Note: the PDK is modified. The flow below ran on ASAP7 with modified .lib files, in which the cells' delays, pin capacitances and power were randomly rescaled. The results are therefore not those of the original ASAP7. The other PDK files (.lef, .gds, wire RC) are unchanged.

**src/rtl/priority_merge_arbiter.sv**
```systemverilog
// Fixed-priority merge of INPUT_COUNT ready/valid streams into one.
// Ports:
//   clock, clear_n      : clock, synchronous active-low reset
//   input_valid/ready   : per-input handshake (bit i = input i)
//   input_data          : packed words, input i at [WORD_WIDTH*i +: WORD_WIDTH]
//   requests_mask       : per-input grant eligibility
//   output_valid/ready  : merged handshake
//   output_data         : merged word (zero when nothing granted)
//   grant               : current one-hot or zero grant
//   grant_previous      : grant registered on the last rising edge
module priority_merge_arbiter #(
    parameter int    WORD_WIDTH     = 8,
    parameter int    INPUT_COUNT    = 4,
    parameter string IMPLEMENTATION = "AND",
    localparam int   TOTAL_WIDTH    = WORD_WIDTH * INPUT_COUNT
) (
    input  logic                   clock,
    input  logic                   clear_n,
    input  logic [INPUT_COUNT-1:0] input_valid,
    output logic [INPUT_COUNT-1:0] input_ready,
    input  logic [TOTAL_WIDTH-1:0] input_data,
    input  logic [INPUT_COUNT-1:0] requests_mask,
    output logic                   output_valid,
    input  logic                   output_ready,
    output logic [WORD_WIDTH-1:0]  output_data,
    output logic [INPUT_COUNT-1:0] grant,
    output logic [INPUT_COUNT-1:0] grant_previous
);

    logic [INPUT_COUNT-1:0] req;
    logic [INPUT_COUNT-1:0] prio;
    logic [INPUT_COUNT-1:0] grant_d;
    logic [INPUT_COUNT-1:0] grant_prev_q;
    logic                   hold;

    assign req  = input_valid & requests_mask;
    // Isolate the lowest-index set bit: highest priority wins.
    assign prio = req & (~req + INPUT_COUNT'(1));
    // The holder keeps its turn as long as it still requests.
    assign hold = |(grant_prev_q & req);

    always_comb begin
        grant_d = '0;
        if (clear_n) begin
            grant_d = hold ? grant_prev_q : prio;
        end
    end

    always_ff @(posedge clock) begin
        if (!clear_n) begin
            grant_prev_q <= '0;
        end else begin
            grant_prev_q <= grant_d;
        end
    end

    assign grant          = grant_d;
    assign grant_previous = grant_prev_q;
    assign output_valid   = |grant_d;

    generate
        if (IMPLEMENTATION == "AND") begin : g_and
            always_comb begin
                output_data = '0;
                for (int i = 0; i < INPUT_COUNT; i++) begin
                    output_data = output_data
                        | ({WORD_WIDTH{grant_d[i]}}
                           & input_data[WORD_WIDTH*i +: WORD_WIDTH]);
                end
            end
            assign input_ready = {INPUT_COUNT{output_ready}} & grant_d;
        end else if (IMPLEMENTATION == "MUX") begin : g_mux
            always_comb begin
                output_data = '0;
                for (int i = 0; i < INPUT_COUNT; i++) begin
                    output_data = output_data
                        | (grant_d[i]
                           ? input_data[WORD_WIDTH*i +: WORD_WIDTH]
                           : WORD_WIDTH'(0));
                end
            end
            always_comb begin
                input_ready = '0;
                for (int i = 0; i < INPUT_COUNT; i++) begin
                    input_ready[i] = grant_d[i] ? output_ready : 1'b0;
                end
            end
        end else begin : g_bad
            $error("priority_merge_arbiter: IMPLEMENTATION must be AND or MUX");
        end
    endgenerate

endmodule

```
**config.mk**
```make
export PLATFORM = asap7
export DESIGN_NAME = priority_merge_arbiter
export DESIGN_NICKNAME = d
export VERILOG_FILES = /design/src/rtl/priority_merge_arbiter.sv
export SDC_FILE = /design/constraint.sdc
export NUM_CORES = 1
export LEC_CHECK = 0
export ABC_AREA = 1
export BUFFER_PORTS_ARGS = -buffer_cell BUFx4_ASAP7_75t_R
export CAP_MARGIN = 10
export CELL_PAD_IN_SITES_DETAIL_PLACEMENT = 0
export CELL_PAD_IN_SITES_GLOBAL_PLACEMENT = 2
export CORE_MARGIN = 1
export CORE_UTILIZATION = 18
export CORNER = TC
export CTS_BUF_LIST = BUFx2_ASAP7_75t_R BUFx4_ASAP7_75t_R BUFx8_ASAP7_75t_R
export DETAILED_ROUTE_END_ITERATION = 8
export GPL_ROUTABILITY_DRIVEN = 0
export MAX_ROUTING_LAYER = M5
export PLACE_DENSITY = 0.91
export SETUP_SLACK_MARGIN = 40.0
export SYNTH_ARGS = -nofsm -noshare
export SYNTH_HDL_FRONTEND = slang
export SYNTH_SLANG_ARGS = --single-unit
export TC_NLDM_LIB_FILES = /design/modified/asap7sc7p5t_AO_RVT_TT_nldm_211120.lib /design/modified/asap7sc7p5t_INVBUF_RVT_TT_nldm_220122.lib /design/modified/asap7sc7p5t_OA_RVT_TT_nldm_211120.lib /design/modified/asap7sc7p5t_SIMPLE_RVT_TT_nldm_211120.lib /design/modified/asap7sc7p5t_SEQ_RVT_TT_nldm_220123.lib
```
**constraint.sdc**
```tcl
# times in ps, capacitances in fF
create_clock -name clock -period 184 [get_ports clock]
set_input_delay 36.8 -clock clock [delete_from_list [all_inputs] [get_ports clock]]
set_output_delay 36.8 -clock clock [all_outputs]
set_load 1 [all_outputs]
```
**asap7_excerpts/config.mk**
```make
# From asap7/config.mk (excerpt)
# The design's config.mk overrides what is set with ?=.
export DONT_USE_CELLS          = *x1p*_ASAP7* *xp*_ASAP7*
export DONT_USE_CELLS          += SDF* ICG*
export PLACE_DENSITY ?= 0.60
export MIN_ROUTING_LAYER       ?= M2
export MIN_CLK_ROUTING_LAYER   ?= M4
export MAX_ROUTING_LAYER       ?= M7
```
**asap7_excerpts/tech.lef**
```lef
# From asap7/lef/asap7_tech_1x_201209.lef (excerpt)
LAYER M1
  TYPE ROUTING ;
  DIRECTION VERTICAL ;
  PITCH 0.036 ;
  WIDTH 0.018 ;
END M1
LAYER M2
  TYPE ROUTING ;
  DIRECTION HORIZONTAL ;
  WIDTH 0.018 ;
  PITCH 0.045 0.036 ;
END M2
LAYER M3
  TYPE ROUTING ;
  DIRECTION VERTICAL ;
  PITCH 0.036 ;
  WIDTH 0.018 ;
END M3
LAYER M4
  TYPE ROUTING ;
  DIRECTION HORIZONTAL ;
  PITCH 0.048 ;
  WIDTH 0.024 ;
END M4
LAYER M5
  TYPE ROUTING ;
  DIRECTION VERTICAL ;
  PITCH 0.048 ;
  WIDTH 0.024 ;
END M5
LAYER M6
  TYPE ROUTING ;
  DIRECTION HORIZONTAL ;
  PITCH 0.064 ;
  WIDTH 0.032 ;
END M6
LAYER M7
  TYPE ROUTING ;
  DIRECTION VERTICAL ;
  PITCH 0.064 ;
  WIDTH 0.032 ;
  TYPE ROUTING ;
  DIRECTION VERTICAL ;
END M7
# From asap7/lef/asap7sc7p5t_28_R_1x_220121a.lef (excerpt)
SITE asap7sc7p5t
  CLASS CORE ;
  SIZE 0.054 BY 0.270 ;
END asap7sc7p5t
```
**asap7_excerpts/setRC.tcl**
```tcl
# From asap7/setRC.tcl (excerpt)
# kohm/um and fF/um, for estimates until the routed wires are extracted.
set_layer_rc -layer M2 -resistance 4.62311E-02 -capacitance 1.84542E-01
set_layer_rc -layer M3 -resistance 3.63251E-02 -capacitance 1.53955E-01
set_layer_rc -layer M4 -resistance 2.03083E-02 -capacitance 1.89434E-01
set_layer_rc -layer M5 -resistance 1.93005E-02 -capacitance 1.71593E-01
set_layer_rc -layer M6 -resistance 1.18619E-02 -capacitance 1.76146E-01
set_layer_rc -layer M7 -resistance 1.25311E-02 -capacitance 1.47030E-01
set_wire_rc -signal -resistance 3.23151E-02 -capacitance 1.73323E-01
set_wire_rc -clock -resistance 5.13971E-02 -capacitance 1.44549E-01
```
**asap7_excerpts/modified/cells.lib**
```liberty
/* modified .lib (not the original values) */
/* An excerpt, not the whole library; the values are the modified ones that the flow read. It holds,
   for a selection of cell families, the type with the most instances after synthesis of run 1. Some
   cells of the worst setup path after layout of run 1 are included. Delay tables are given for some
   arcs of that path, cut to the rows and columns near its slews and loads. The other tables are
   samples, cut to their first index points. Units and nominal conditions, the same in each file,
   are given once. Other cells, attributes and tables are omitted. */
/* /design/modified/asap7sc7p5t_AO_RVT_TT_nldm_211120.lib (modified) */
library (asap7sc7p5t_AO_RVT_TT_nldm_211120) {
  delay_model : table_lookup;
  capacitive_load_unit (1,ff);
  leakage_power_unit : "1pW";
  time_unit : "1ps";
  voltage_unit : "1V";
  nom_voltage : 0.7;
  lu_table_template (delay_template_7x7_x1) {
    variable_1 : input_net_transition;
    variable_2 : total_output_net_capacitance;
  }
  cell (AOI21x1_ASAP7_75t_R) {
    area : 0.11664;
    leakage_power () {
      value : 212.022;
    }
    pin (Y) {
      direction : output;
      function : "(!A1 * !B) + (!A2 * !B)";
      timing () {
        related_pin : "A1";
        timing_sense : negative_unate;
        timing_type : combinational;
        cell_fall (delay_template_7x7_x1) {
          index_1 ("40, 80");
          index_2 ("0.72, 1.44");
          values ( \
            "10.5095, 12.7922", \
            "13.587, 16.6627" \
          );
        }
      }
    }
    pin (A1) {
      direction : input;
      capacitance : 1.4574;
      rise_capacitance : 1.43947;
      fall_capacitance : 1.4574;
    }
    pin (A2) {
      direction : input;
      capacitance : 1.26191;
      rise_capacitance : 1.26191;
      fall_capacitance : 1.26083;
    }
    pin (B) {
      direction : input;
      capacitance : 1.48602;
      rise_capacitance : 1.48602;
      fall_capacitance : 1.48344;
    }
  }
}
/* /design/modified/asap7sc7p5t_INVBUF_RVT_TT_nldm_220122.lib (modified) */
library (asap7sc7p5t_INVBUF_RVT_TT_nldm_211120) {
  lu_table_template (delay_template_7x7_x1) {
    variable_1 : input_net_transition;
    variable_2 : total_output_net_capacitance;
  }
  power_lut_template (power_template_7x7_x1) {
    variable_1 : input_transition_time;
    variable_2 : total_output_net_capacitance;
  }
  cell (BUFx3_ASAP7_75t_R) {
    area : 0.08748;
    pin (Y) {
      direction : output;
      function : "A";
      timing () {
        related_pin : "A";
        timing_sense : positive_unate;
        timing_type : combinational;
        cell_rise (delay_template_7x7_x1) {
          index_1 ("20, 40, 80");
          index_2 ("2.88, 5.76");
          values ( \
            "19.1273, 22.6472", \
            "23.578, 27.1568", \
            "29.6168, 33.2288" \
          );
        }
      }
    }
    pin (A) {
      direction : input;
      capacitance : 0.805875;
      rise_capacitance : 0.805875;
      fall_capacitance : 0.805844;
    }
  }
  cell (BUFx4_ASAP7_75t_R) {
    area : 0.10206;
    pin (Y) {
      direction : output;
      function : "A";
      timing () {
        related_pin : "A";
        timing_sense : positive_unate;
        timing_type : combinational;
        cell_fall (delay_template_7x7_x1) {
          index_1 ("5, 10, 20");
          index_2 ("2.88, 5.76");
          values ( \
            "22.0368, 25.0998", \
            "23.431, 26.4762", \
            "26.4369, 29.4926" \
          );
        }
      }
    }
    pin (A) {
      direction : input;
      capacitance : 0.689601;
      rise_capacitance : 0.689601;
      fall_capacitance : 0.6894;
    }
  }
  cell (BUFx4f_ASAP7_75t_R) {
    area : 0.11664;
    leakage_power () {
      value : 264.666;
    }
    pin (Y) {
      direction : output;
      function : "A";
    }
    pin (A) {
      direction : input;
      capacitance : 1.28536;
      rise_capacitance : 1.28536;
      fall_capacitance : 1.2848;
    }
  }
  cell (BUFx6f_ASAP7_75t_R) {
    area : 0.1458;
    pin (Y) {
      direction : output;
      function : "A";
      timing () {
        related_pin : "A";
        timing_sense : positive_unate;
        timing_type : combinational;
        cell_fall (delay_template_7x7_x1) {
          index_1 ("5, 10");
          index_2 ("2.88, 5.76, 11.52");
          values ( \
            "13.3189, 15.2076, 18.3658", \
            "14.8561, 16.7464, 19.911" \
          );
        }
      }
    }
    pin (A) {
      direction : input;
      capacitance : 1.53967;
      rise_capacitance : 1.53816;
      fall_capacitance : 1.53967;
    }
  }
  cell (INVx1_ASAP7_75t_R) {
    area : 0.04374;
    leakage_power () {
      value : 59.3442;
    }
    pin (Y) {
      direction : output;
      function : "!A";
      timing () {
        related_pin : "A";
        timing_sense : negative_unate;
        timing_type : combinational;
        cell_rise (delay_template_7x7_x1) {
          index_1 ("5, 10, 20");
          index_2 ("0.72, 1.44, 2.88");
          values ( \
            "4.28243, 6.10158, 9.65681", \
            "5.3936, 7.20186, 10.734", \
            "7.18778, 9.46653, 13.1221" \
          );
        }
      }
      internal_power () {
        related_pin : "A";
        rise_power (power_template_7x7_x1) {
          index_1 ("5, 10, 20");
          index_2 ("0.72, 1.44");
          values ( \
            "0.122792, 0.126005", \
            "0.117399, 0.12043", \
            "0.115509, 0.117425" \
          );
        }
      }
    }
    pin (A) {
      direction : input;
      capacitance : 0.843102;
      rise_capacitance : 0.843102;
      fall_capacitance : 0.84272;
    }
  }
}
/* /design/modified/asap7sc7p5t_OA_RVT_TT_nldm_211120.lib (modified) */
library (asap7sc7p5t_OA_RVT_TT_nldm_211120) {
  lu_table_template (delay_template_7x7_x1) {
    variable_1 : input_net_transition;
    variable_2 : total_output_net_capacitance;
  }
  power_lut_template (power_template_7x7_x1) {
    variable_1 : input_transition_time;
    variable_2 : total_output_net_capacitance;
  }
  cell (OAI21x1_ASAP7_75t_R) {
    area : 0.11664;
    pin (Y) {
      direction : output;
      function : "(!A1 * !A2) + (!B)";
      timing () {
        related_pin : "A2";
        timing_sense : negative_unate;
        timing_type : combinational;
        cell_rise (delay_template_7x7_x1) {
          index_1 ("5, 10, 20");
          index_2 ("5.76, 11.52");
          values ( \
            "19.1691, 33.4369", \
            "20.0752, 34.3398", \
            "21.7921, 36.0349" \
          );
        }
      }
    }
    pin (A1) {
      direction : input;
      capacitance : 1.27926;
      rise_capacitance : 1.27926;
      fall_capacitance : 1.26161;
    }
    pin (A2) {
      direction : input;
      capacitance : 1.09537;
      rise_capacitance : 1.09537;
      fall_capacitance : 1.09529;
    }
    pin (B) {
      direction : input;
      capacitance : 1.43829;
      rise_capacitance : 1.43583;
      fall_capacitance : 1.43829;
    }
  }
  cell (OAI22x1_ASAP7_75t_R) {
    area : 0.1458;
    leakage_power () {
      value : 158.35;
    }
    pin (Y) {
      direction : output;
      function : "(!A1 * !A2) + (!B1 * !B2)";
      internal_power () {
        related_pin : "B2";
        when : "(!A1 * A2 * !B1)";
        rise_power (power_template_7x7_x1) {
          index_1 ("5, 10, 20");
          index_2 ("0.72, 1.44");
          values ( \
            "0.474771, 0.475808", \
            "0.467256, 0.467437", \
            "0.460924, 0.463426" \
          );
        }
      }
    }
    pin (A1) {
      direction : input;
      capacitance : 1.23081;
      rise_capacitance : 1.21235;
      fall_capacitance : 1.23081;
    }
    pin (A2) {
      direction : input;
      capacitance : 1.38943;
      rise_capacitance : 1.38943;
      fall_capacitance : 1.38723;
    }
    pin (B1) {
      direction : input;
      capacitance : 1.12556;
      rise_capacitance : 1.12363;
      fall_capacitance : 1.12556;
    }
    pin (B2) {
      direction : input;
      capacitance : 1.29006;
      rise_capacitance : 1.29006;
      fall_capacitance : 1.27225;
    }
  }
}
/* /design/modified/asap7sc7p5t_SIMPLE_RVT_TT_nldm_211120.lib (modified) */
library (asap7sc7p5t_SIMPLE_RVT_TT_nldm_211120) {
  lu_table_template (delay_template_7x7_x1) {
    variable_1 : input_net_transition;
    variable_2 : total_output_net_capacitance;
  }
  cell (AND2x2_ASAP7_75t_R) {
    area : 0.08748;
    leakage_power () {
      value : 139.301;
    }
    pin (Y) {
      direction : output;
      function : "(A * B)";
    }
    pin (A) {
      direction : input;
      capacitance : 0.488159;
      rise_capacitance : 0.488159;
      fall_capacitance : 0.474804;
    }
    pin (B) {
      direction : input;
      capacitance : 0.531585;
      rise_capacitance : 0.531285;
      fall_capacitance : 0.531585;
    }
  }
  cell (AND2x4_ASAP7_75t_R) {
    area : 0.1458;
    pin (Y) {
      direction : output;
      function : "(A * B)";
      timing () {
        related_pin : "B";
        timing_sense : positive_unate;
        timing_type : combinational;
        cell_fall (delay_template_7x7_x1) {
          index_1 ("10, 20");
          index_2 ("2.88, 5.76");
          values ( \
            "10.9742, 12.6602", \
            "12.9719, 14.6543" \
          );
        }
      }
    }
    pin (A) {
      direction : input;
      capacitance : 1.03305;
      rise_capacitance : 1.03305;
      fall_capacitance : 1.01014;
    }
    pin (B) {
      direction : input;
      capacitance : 0.996281;
      rise_capacitance : 0.995305;
      fall_capacitance : 0.996281;
    }
  }
  cell (OR2x2_ASAP7_75t_R) {
    area : 0.08748;
    leakage_power () {
      value : 145.68;
    }
    pin (Y) {
      direction : output;
      function : "(A) + (B)";
      timing () {
        related_pin : "A";
        timing_sense : positive_unate;
        timing_type : combinational;
        cell_fall (delay_template_7x7_x1) {
          index_1 ("5, 10, 20");
          index_2 ("1.44, 2.88");
          values ( \
            "12.5776, 14.4318", \
            "13.3199, 15.1686", \
            "14.7255, 16.5753" \
          );
        }
      }
    }
    pin (A) {
      direction : input;
      capacitance : 0.684068;
      rise_capacitance : 0.668868;
      fall_capacitance : 0.684068;
    }
    pin (B) {
      direction : input;
      capacitance : 0.703031;
      rise_capacitance : 0.703031;
      fall_capacitance : 0.701405;
    }
  }
}
/* /design/modified/asap7sc7p5t_SEQ_RVT_TT_nldm_220123.lib (modified) */
library (asap7sc7p5t_SEQ_RVT_TT_nldm_220123) {
  lu_table_template (delay_template_7x7) {
    variable_1 : input_net_transition;
    variable_2 : total_output_net_capacitance;
  }
  power_lut_template (passive_power_template_7x1) {
    variable_1 : input_transition_time;
  }
  cell (DFFHQNx1_ASAP7_75t_R) {
    area : 0.2916;
    leakage_power () {
      value : 199.871;
    }
    pin (QN) {
      direction : output;
      function : "IQN";
      timing () {
        related_pin : "CLK";
        timing_sense : non_unate;
        timing_type : rising_edge;
        cell_rise (delay_template_7x7) {
          index_1 ("5, 10");
          index_2 ("0.72, 1.44");
          values ( \
            "24.8494, 27.432", \
            "25.764, 28.3495" \
          );
        }
      }
    }
    pin (CLK) {
      direction : input;
      capacitance : 0.427262;
      rise_capacitance : 0.42702;
      fall_capacitance : 0.427262;
      internal_power () {
        when : "(!D * !QN)";
        fall_power (passive_power_template_7x1) {
          index_1 ("5, 10");
          values ( \
            "0.981261, 0.975393" \
          );
        }
      }
    }
    pin (D) {
      direction : input;
      capacitance : 0.50294;
      rise_capacitance : 0.50294;
      fall_capacitance : 0.500135;
    }
    ff (IQN,IQNN) {
      clocked_on : "CLK";
      next_state : "!D";
    }
  }
}
```
(results with the modified .lib)
# Yosys cells after proc, flatten, opt, wreduce, memory -nomap -nowiden
# Cells that the tools add are included.
# Widths: inputs -> output; s select.
# word_totals
word_cells,18
register_bits,4
out_inout_bits,21
input_bits,43
# op_classes
add_sub_neg,1
n_mux,2
reduce_logical,2
bitwise_logic,12
# ops
op,n
$and 8x8->8,4
$or 8x8->8,3
$and 4x4->4,4
$mux 4,2
$reduce_or 4->1,2
$add 4x1->4 const B,1
$not 4->4,1

# Longest topological paths before layout
# Gate-level depths: netlist of run 1.
# logic_depth
ltp_word,10
depth_mapped,9
ltp_nobuf,8

# Worst setup path after synthesis of run 1
# OpenSTA, ideal clock, no wires.
# synth_path
path_type,input -> output
from,input port input_valid[1]
to,output port output_valid
t_required_ps,147.2
cell_stages,6
t_arrival_ps,159.6
path_slack_ps,-12.4
path_buffers,0
path_cell_list,AND2x2 AOI22x1 AOI21x1 OAI21x1 INVx3 OR4x2
# synth_between
elab_chain_cells,7
word_cells_on_any_way,9
classes_between,add/sub (1); mux (2); bitwise (4); reduce/logical (2)
# synth_lines
element,line_no,source
start: declaration,19,"input logic [INPUT_COUNT-1:0] input_valid,"
$and 4x4->4 *,36,assign req = input_valid & requests_mask;
$not 4->4,38,assign prio = req & (~req + INPUT_COUNT'(1));
$add 4x1->4,38,
$and 4x4->4,38,
$mux 4 *,45,grant_d = hold ? grant_prev_q : prio;
$mux 4 *,44,if (clear_n) begin
named net grant[1],26,"output logic [INPUT_COUNT-1:0] grant,"
$reduce_or 4->1 *,59,assign output_valid = |grant_d;
end: declaration,23,"output logic output_valid,"
# The timed path passes the listed nets; every way through them passes the cells marked *.

# Final worst setup path of run 1
# layout_path
from,input port requests_mask[0]
to,output port output_data[3]
# layout_between
elab_chain_cells,10
word_cells_on_any_way,15
classes_between,add/sub (1); mux (2); bitwise (11); reduce/logical (1)
# layout_lines
element,line_no,source
start: declaration,22,"input logic [INPUT_COUNT-1:0] requests_mask,"
$and 4x4->4 *,36,
$not 4->4,38,
$add 4x1->4,38,
$and 4x4->4,38,
$mux 4 *,45,
$mux 4 *,44,
$and 8x8->8,68,& input_data[WORD_WIDTH*i +: WORD_WIDTH]);
$or 8x8->8 (2 in a row),67,| ({WORD_WIDTH{grant_d[i]}}
$or 8x8->8 *,67,
end: declaration,25,"output logic [WORD_WIDTH-1:0] output_data,"
# Mark *: on every way between the ends. The rest lies on a longest branch, timed or not.

# The excerpt's cells in the synthesized netlist of run 1
# synth_cell_usage
cell,n,area_um2
INVx1,40,1.750
OAI22x1,16,2.333
AND2x2,11,0.962
OR2x2,8,0.700
DFFHQNx1,4,1.166
AOI21x1,4,0.467
OAI21x1,4,0.467
BUFx4f,2,0.233
AND2x4,1,0.146
other types (5),14,1.312
all cells,104,9.535

# Cell delays on the worst setup path of the routed design of run 1
# Extracted parasitics: loads include the wires, and delays are computed at the effective capacitance, not at the whole load.
# layout_path_start
path_type,input -> output
port_arrival_ps,36.8
# layout_arcs
cell,arc,edge_in_out,input_wire_delay_ps,in_slew_ps,load_cap_fF,cell_delay_ps
BUFx4,A->Y,fall->fall,0.1,0.2,2.71,20.4
AND2x4,B->Y,fall->fall,0.2,10.7,3.25,11.2
AOI22x1,A2->Y,fall->rise,0.3,6.0,8.10,26.5
AOI21x1,A1->Y,rise->fall,0.6,53.4,1.19,13.2
OAI21x1,A2->Y,fall->rise,0.1,14.5,6.11,21.3
BUFx3,A->Y,rise->rise,0.9,39.4,3.80,24.5
OAI22x1,B1->Y,rise->fall,0.2,13.8,0.76,7.5
OR2x2,A->Y,fall->fall,0.1,9.0,1.65,13.4
BUFx6f,A->Y,fall->fall,0.1,6.5,1.18,12.6
# layout_path_end
t_arrival_ps,190.3
t_required_ps,147.2
path_slack_ps,-43.1

(results with the modified .lib)
==> summary.md, run 1 <==
| Metric | Value |
|---|---|
| Status | complete, but fails checks |
| Failing checks | negative setup slack |
| Vias | 1040 |
| WHS | 55.0 ps |
| Synth Register Bits | 4 |
| Int Pwr | 0.170 mW |
| Number of global-route vias before repair | 1154 |
| Min setup slack post-route | -43.1 ps |
| Worst Tran Pin Value | 55.9 ps |
| Syn_nets | 147 |
| CTS Buffer Depth | 2 |
| Final #Nets | 233 |
| Register Area | 1.17 um2 |
| HPWL Detailed | 266 um |
| CP max stage cell | AOI22x1 |
| Vias/cell | 4.33 |
| Cells after Synth | 104 |
| Grt ovf | 0 |
| Die area | 86.1 um2 |
| Switching Fraction | 21.8% |
| Placed insts | 234 |
| Footprint of the multi-input gates | 6.39 um2 |
| Crit. Startpoint | requests_mask[0] |
| WP data required | 147 ps |
| Share of cells above drive strength 1 | 61.2% |
| Final setup viols | 17 |
| H-tree levels | 1 |
| Setup WS pre-CTS | -48.6 ps |
| Hold Crit Class | input port to register |
| R2r startpoint | grant_previous[0] |
| Core area | 50.8 um2 |
| PwrDens | 10500 nW/um2 |
| Total track usage | 5.52% |
| Die X | 9.28 um |
| Most frequent cells in the layout | 46 x BUFx4, 38 x INVx1, 21 x BUFx6f |
| DR pass1 iterations | 2 |
| Setup TNS | -543 ps |
| Critical-path cell list | BUFx4 -> AND2x4 -> AOI22x1 -> AOI21x1 -> OAI21x1 -> BUFx3 -> OAI22x1 -> OR2x2 -> BUFx6f |
| Crit path kind | input port to primary output |
| Hold-fix buffers, CTS | 0 |
| Fmax | 4400 MHz |
| Num Clock Sinks | 4 |
| Starting density of the core | 18.8% |
| Net Switching | 0.0476 mW |
| Cell variety after synth | 14 |
| Hold path startpoint | clear_n |
| Reg-to-reg setup timing slack | 46 ps |
| Maximum vdd drop | 1.88 mV |
| Ports | 64 |
| Clk slew on worst S/H paths | 7 ps |
| Worst stage delay on the critical path | 26 ps |
| Final-layout fill cell count | 292 |
| CTS tree | built |
| Max FFs per register | 4 |
| Antenna Cells | 0 |
| Clock Latency Late Sink | 29 ps |
| Hold Path End | grant_previous[0] |
| Static Leak | 24.6 nW |
| Fin. Hold Viols | 0 |
| First-pass GRT wire length | 474 um |
| Reg2Reg Depth | 6 |
| Sequential cell area fraction in the yosys report | 12.2% |
| Slew Viols, Final | 0 |
| Clock skew | 1.05 ps |
| Die Span Y | 9.28 um |
| Worst Path Arrival | 190 ps |
| Reg power frac | 22.2% |
| Final critical-path required period | 227 ps |
| Hold depth | 4 |
| Critical Path Start Type | input port |
| Wirelength per Cell | 1.19 um |
| Synthesized area per cell | 0.0917 um2 |
| Number of max-cap violations | 0 |
| Placed inst area | 19.1 um2 |
| Clock power frac | 17.2% |
| Site row count | 26 |
| CP Max Fanout | 8 |
| Leading cell type in the layout, fill and taps excluded | BUFx4 |
| DRC violations left | 0 |
| Slew HR | 82.5% |
| Cell Area, Synth | 9.54 um2 |
| Largest net degree at the start of global routing | 9 |
| Critical R2R Capture | grant_previous[1] |
| Port Buffers | 63 |
| Final Cell Area | 20.7 um2 |
| Fin crit share | 123% |
| Detailed-route wire length | 286 um |
| Final Non-Filler Cells | 240 |
| Area grow syn2layout | 117% |
| Post-DRT Antenna Nets | 0 |
| RSZ-0062 raised after global routing | true |
| Endpoint class of the critical path | primary output |
| Comb power frac | 60.7% |
| DRT iter0 DRCs | 11 |
| Num CTS Buffers | 3 |
| Yosys Warn Count | 1 |
| Clock root cell | BUFx2 |
-- layer usage --
| layer | wire [um] | up-vias | part of all wire, % | GRT usage (%) |
|---|---|---|---|---|
| M5 | 35 | 0 | 12 | 3.11 |
| M4 | 26 | 39 | 9.1 | 2.41 |
| M2 | 104 | 451 | 36 | 7.98 |
| M7 | 0 | - | 0 | - |
| M1 | - | 484 | - | - |
| M3 | 120 | 66 | 42 | 7.56 |
| M6 | 0 | 0 | 0 | - |
-- power groups by stage --
stage          clock network (mW)  registers [mW]  logic [mW]
3_3_place_gp                    0          0.0491       0.119
5_1_grt                    0.0388          0.0483       0.136
6_report                   0.0374          0.0483       0.132
2_1_floorplan                   0          0.0491      0.0437
4_1_cts                    0.0378          0.0484       0.132
3_5_place_dp                    0          0.0491       0.119
-- worst max-delay path: cells and delay by family --
kind                   cells  cell delay (ps)
and+or+nand+nor            2               25
buffers and inverters      3               58
AOI/OAI and AO/OA          4               68
-- worst max-delay path by stage --
| stage | slack (ps) | to |
|---|---|---|
| 2_1_floorplan | -9 | output_valid |
| 3_3_place_gp | -48 | output_data[6] |
| 3_5_place_dp | -49 | output_data[3] |
| 4_1_cts | -46 | output_data[3] |
| 5_1_grt | -50 | output_data[3] |
| 6_report | -43 | output_data[3] |
-- cells by family (layout without fill, tap and decap cells) --
| logic type | Yosys count | in the layout | share of synthesized area, % |
|---|---|---|---|
| buffers and inverters | 48 | 132 | 25.1 |
| flip-flops | 4 | 4 | 12.2 |
| AO/OA/AOI/OAI | 27 | 27 | 38.8 |
| AND/OR/NAND/NOR | 25 | 25 | 23.9 |
-- per-stage QoR --
stage / power, mW / utilization [%]
after floorplan: 0.0929 / -
after global placement: 0.168 / 37.7
after detailed placement: 0.168 / 37.7
after CTS: 0.218 / 40.3
after global routing: 0.223 / 40.7
final: 0.218 / 40.7
-- cell type report --
type                    instances  share of cell area (%)
repair buffers                 83                    44.3
multi-input cells              52                    30.9
clock buffers                   3                    1.06
flip-flops and latches          4                    5.64
well taps                      52                    7.33
inverters                      46                    10.8
-- synthesized netlist by cell type --
| master | number | area share (%) |
|---|---|---|
| OR2x2 | 8 | 7.3 |
| OR4x2 | 1 | 1.2 |
| AOI22x1 | 3 | 4.6 |
| OAI21x1 | 4 | 4.9 |
| AOI21x1 | 4 | 4.9 |
| OAI22x1 | 16 | 24 |
| INVx2 | 2 | 1.2 |
| DFFHQNx1 | 4 | 12 |
| AND3x1 | 4 | 3.7 |
| AND2x2 | 11 | 10 |
| INVx1 | 40 | 18 |
| INVx3 | 4 | 3.1 |
| BUFx4f | 2 | 2.4 |
| AND2x4 | 1 | 1.5 |
-- timing repair --
action	4_1_cts	5_1_grt
pin swaps	28	9
setup endpoints to repair	17	18
resized for setup	39	1
setup buffers	1	2
Note: power is estimated with default switching activity, not from simulation.
==> inputs of run 2 (changes only) <==
--- a/config.mk
+++ b/config.mk
@@ -23,3 +23,4 @@
 export SYNTH_HDL_FRONTEND = slang
 export SYNTH_SLANG_ARGS = --single-unit
 export TC_NLDM_LIB_FILES = /design/modified/asap7sc7p5t_AO_RVT_TT_nldm_211120.lib /design/modified/asap7sc7p5t_INVBUF_RVT_TT_nldm_220122.lib /design/modified/asap7sc7p5t_OA_RVT_TT_nldm_211120.lib /design/modified/asap7sc7p5t_SIMPLE_RVT_TT_nldm_211120.lib /design/modified/asap7sc7p5t_SEQ_RVT_TT_nldm_220123.lib
+export TNS_END_PERCENT = 1
(results with the modified .lib)
==> run 2 against run 1 <==
Sequential power barely moved. Die area did not move. Wire length rose by 3.8%. Combinational power barely moved. Count of clock-buffer cells in the layout did not move. Setup slack improved by 2.1 ps. Clock power barely moved. Sequential cell count did not move. Clock skew fell by 0.16 ps. The flow still finishes with violations (negative setup slack). Cell area fell by 2.2%. Register-to-register slack barely moved. Largest power group unchanged. Non-clock buffer count fell by 1.
==> summary.md, run 2 (same netlist as run 1, synthesis figures left out) <==
| Metric | Value |
|---|---|
| Ports | 64 |
| Hold Crit Class | input port to register |
| Leading cell type in the layout, fill and taps excluded | BUFx4 |
| Failing checks | negative setup slack |
| Die X | 9.28 um |
| Num CTS Buffers | 3 |
| Vias | 1088 |
| R2r startpoint | grant_previous[2] |
| Placed insts | 234 |
| Vias/cell | 4.55 |
| Reg2Reg Depth | 6 |
| Final Non-Filler Cells | 239 |
| Min setup slack post-route | -40.9 ps |
| Die area | 86.1 um2 |
| Setup WS pre-CTS | -46.1 ps |
| Number of global-route vias before repair | 1180 |
| Endpoint class of the critical path | primary output |
| Critical path buffers and inverters | 3 |
| Core area | 50.8 um2 |
| Critical Path Start Type | register |
| HPWL Detailed | 266 um |
| Largest net degree at the start of global routing | 9 |
| Area grow syn2layout | 112% |
| Num Clock Sinks | 4 |
| Footprint of the multi-input gates | 6.15 um2 |
| Antenna Cells | 0 |
| DRC violations left | 0 |
| Most frequent cells in the layout | 47 x BUFx4, 39 x INVx1, 18 x BUFx6f |
| CP Max Fanout | 8 |
| Port Buffers | 63 |
| DR pass1 iterations | 3 |
| CP max stage cell | DFFHQNx1 |
| Levels on crit path | 8 |
| Slew Viols, Final | 0 |
| Tot Pwr | 0.216 mW |
| Fmax | 4450 MHz |
| Wirelength per Cell | 1.24 um |
| Fin. Hold Viols | 0 |
| Critical-path cell list | INVx2 -> AOI22x1 -> AOI21x1 -> OAI21x1 -> BUFx3 -> OAI22x1 -> OR2x2 -> BUFx6f |
| CTS tree | built |
| Hold-fix buffers, CTS | 0 |
| Worst Tran Pin Value | 57.2 ps |
| RSZ-0062 raised after global routing | true |
| Clk slew on worst S/H paths | 7 ps |
| Worst stage delay on the critical path | 32 ps |
| Final-layout fill cell count | 273 |
| Number of max-cap violations | 0 |
| Detailed-route wire length | 297 um |
| H-tree levels | 1 |
| Worst Path Arrival | 188 ps |
| DRT iter0 DRCs | 2 |
| Final setup viols | 17 |
| Max FFs per register | 4 |
| Kind of cell adding the most delay to the critical path | compound AO/OA/AOI/OAI gates |
| Share of cells above drive strength 1 | 60.4% |
| Register Area | 1.17 um2 |
| Clock Latency Late Sink | 29 ps |
| WP data required | 147 ps |
| Final critical-path required period | 225 ps |
| Post-DRT Antenna Nets | 0 |
| Maximum vdd drop | 2.12 mV |
| Static Leak | 23.4 nW |
| Hold path startpoint | clear_n |
| Slew HR | 82.1% |
| Clock root cell | BUFx2 |
| First-pass GRT wire length | 505 um |
| Final #Nets | 232 |
| Crit. Startpoint | grant_previous[2] |
| Clock skew | 0.888 ps |
| Status | complete, but fails checks |
| Die Span Y | 9.28 um |
| Reg-to-reg setup timing slack | 47 ps |
| PwrDens | 10700 nW/um2 |
| Fin crit share | 122% |
| Crit path kind | register to primary output |
| CTS Buffer Depth | 2 |
| Grt ovf | 0 |
| Starting density of the core | 18.8% |
| Hold depth | 4 |
| Site row count | 26 |
| Total track usage | 5.93% |
-- run 2: cell count changes in the layout (fill, tap and decap cells not counted) --
cell    change
AND2x2      +4
AND2x4      -4
BUFx4f      +3
BUFx6f      -3
BUFx3       -2
BUFx4       +1
INVx1       +1
INVx2       +1
INVx3       -1
INVx4       -1
-- run 2: timing repair --
action                     4_1_cts  5_1_grt
setup endpoints to repair       17       18
gates resized for setup         25        6
gates cloned                     0        0
setup buffers                    2        0
pin swaps                       24       11
-- run 2: power by group --
| group | leakage (nW) | internal, mW | switching, mW | total (mW) |
|---|---|---|---|---|
| Clock | 0.198 | 0.0277 | 0.00986 | 0.0376 |
| Sequential | 0.774 | 0.0470 | 0.00119 | 0.0482 |
| Combinational | 22.4 | 0.0940 | 0.0363 | 0.130 |
-- run 2: cell type report --
| cell class | instances | share of cell area, % |
|---|---|---|
| Tap cell | 52 | 7.50 |
| Timing Repair Buffer | 82 | 44.5 |
| Inverter | 46 | 10.7 |
| Multi-Input combinational cell | 52 | 30.4 |
| Clock buffer | 3 | 1.08 |
| Sequential cell | 4 | 5.77 |
-- run 2: final timing paths --
check / to
worst max-delay path: output_data[0]
worst min-delay path: grant_previous[3]
worst max register to register: grant_previous[1]
worst min register to register: grant_previous[3]
-- run 2: metal layers --
| layer | share of wire (%) | up-vias | GRT usage (%) | wire [um] |
|---|---|---|---|---|
| M4 | 14 | 27 | 3.21 | 43 |
| M2 | 39 | 493 | 9.36 | 117 |
| M6 | 0 | 0 | - | 0 |
| M1 | - | 482 | - | - |
| M5 | 7.1 | 0 | 2.51 | 21 |
| M7 | 0 | - | - | 0 |
| M3 | 39 | 86 | 7.56 | 115 |
-- run 2: worst reg2reg max path, delay by kind of cell, from the launching register on --
family	cells	stage delay (ps)
buffers and inverters	3	35
AO/OA/AOI/OAI	2	42
flip-flops	1	32
AND/OR/NAND/NOR	1	22
-- run 2: per-stage QoR --
step / cell area [um2] / TNS, ps / utilization (%) / hold WS, ps
after floorplan: 9.71 / -8.59 / - / 53.0
after global placement: 19.1 / -541 / 37.7 / 77.5
after detailed placement: 19.1 / -544 / 37.7 / 77.4
after CTS: 20.1 / -498 / 39.6 / 54.1
after global routing: 20.2 / -597 / 39.8 / 54.6
final: 20.2 / -467 / 39.8 / 53.7
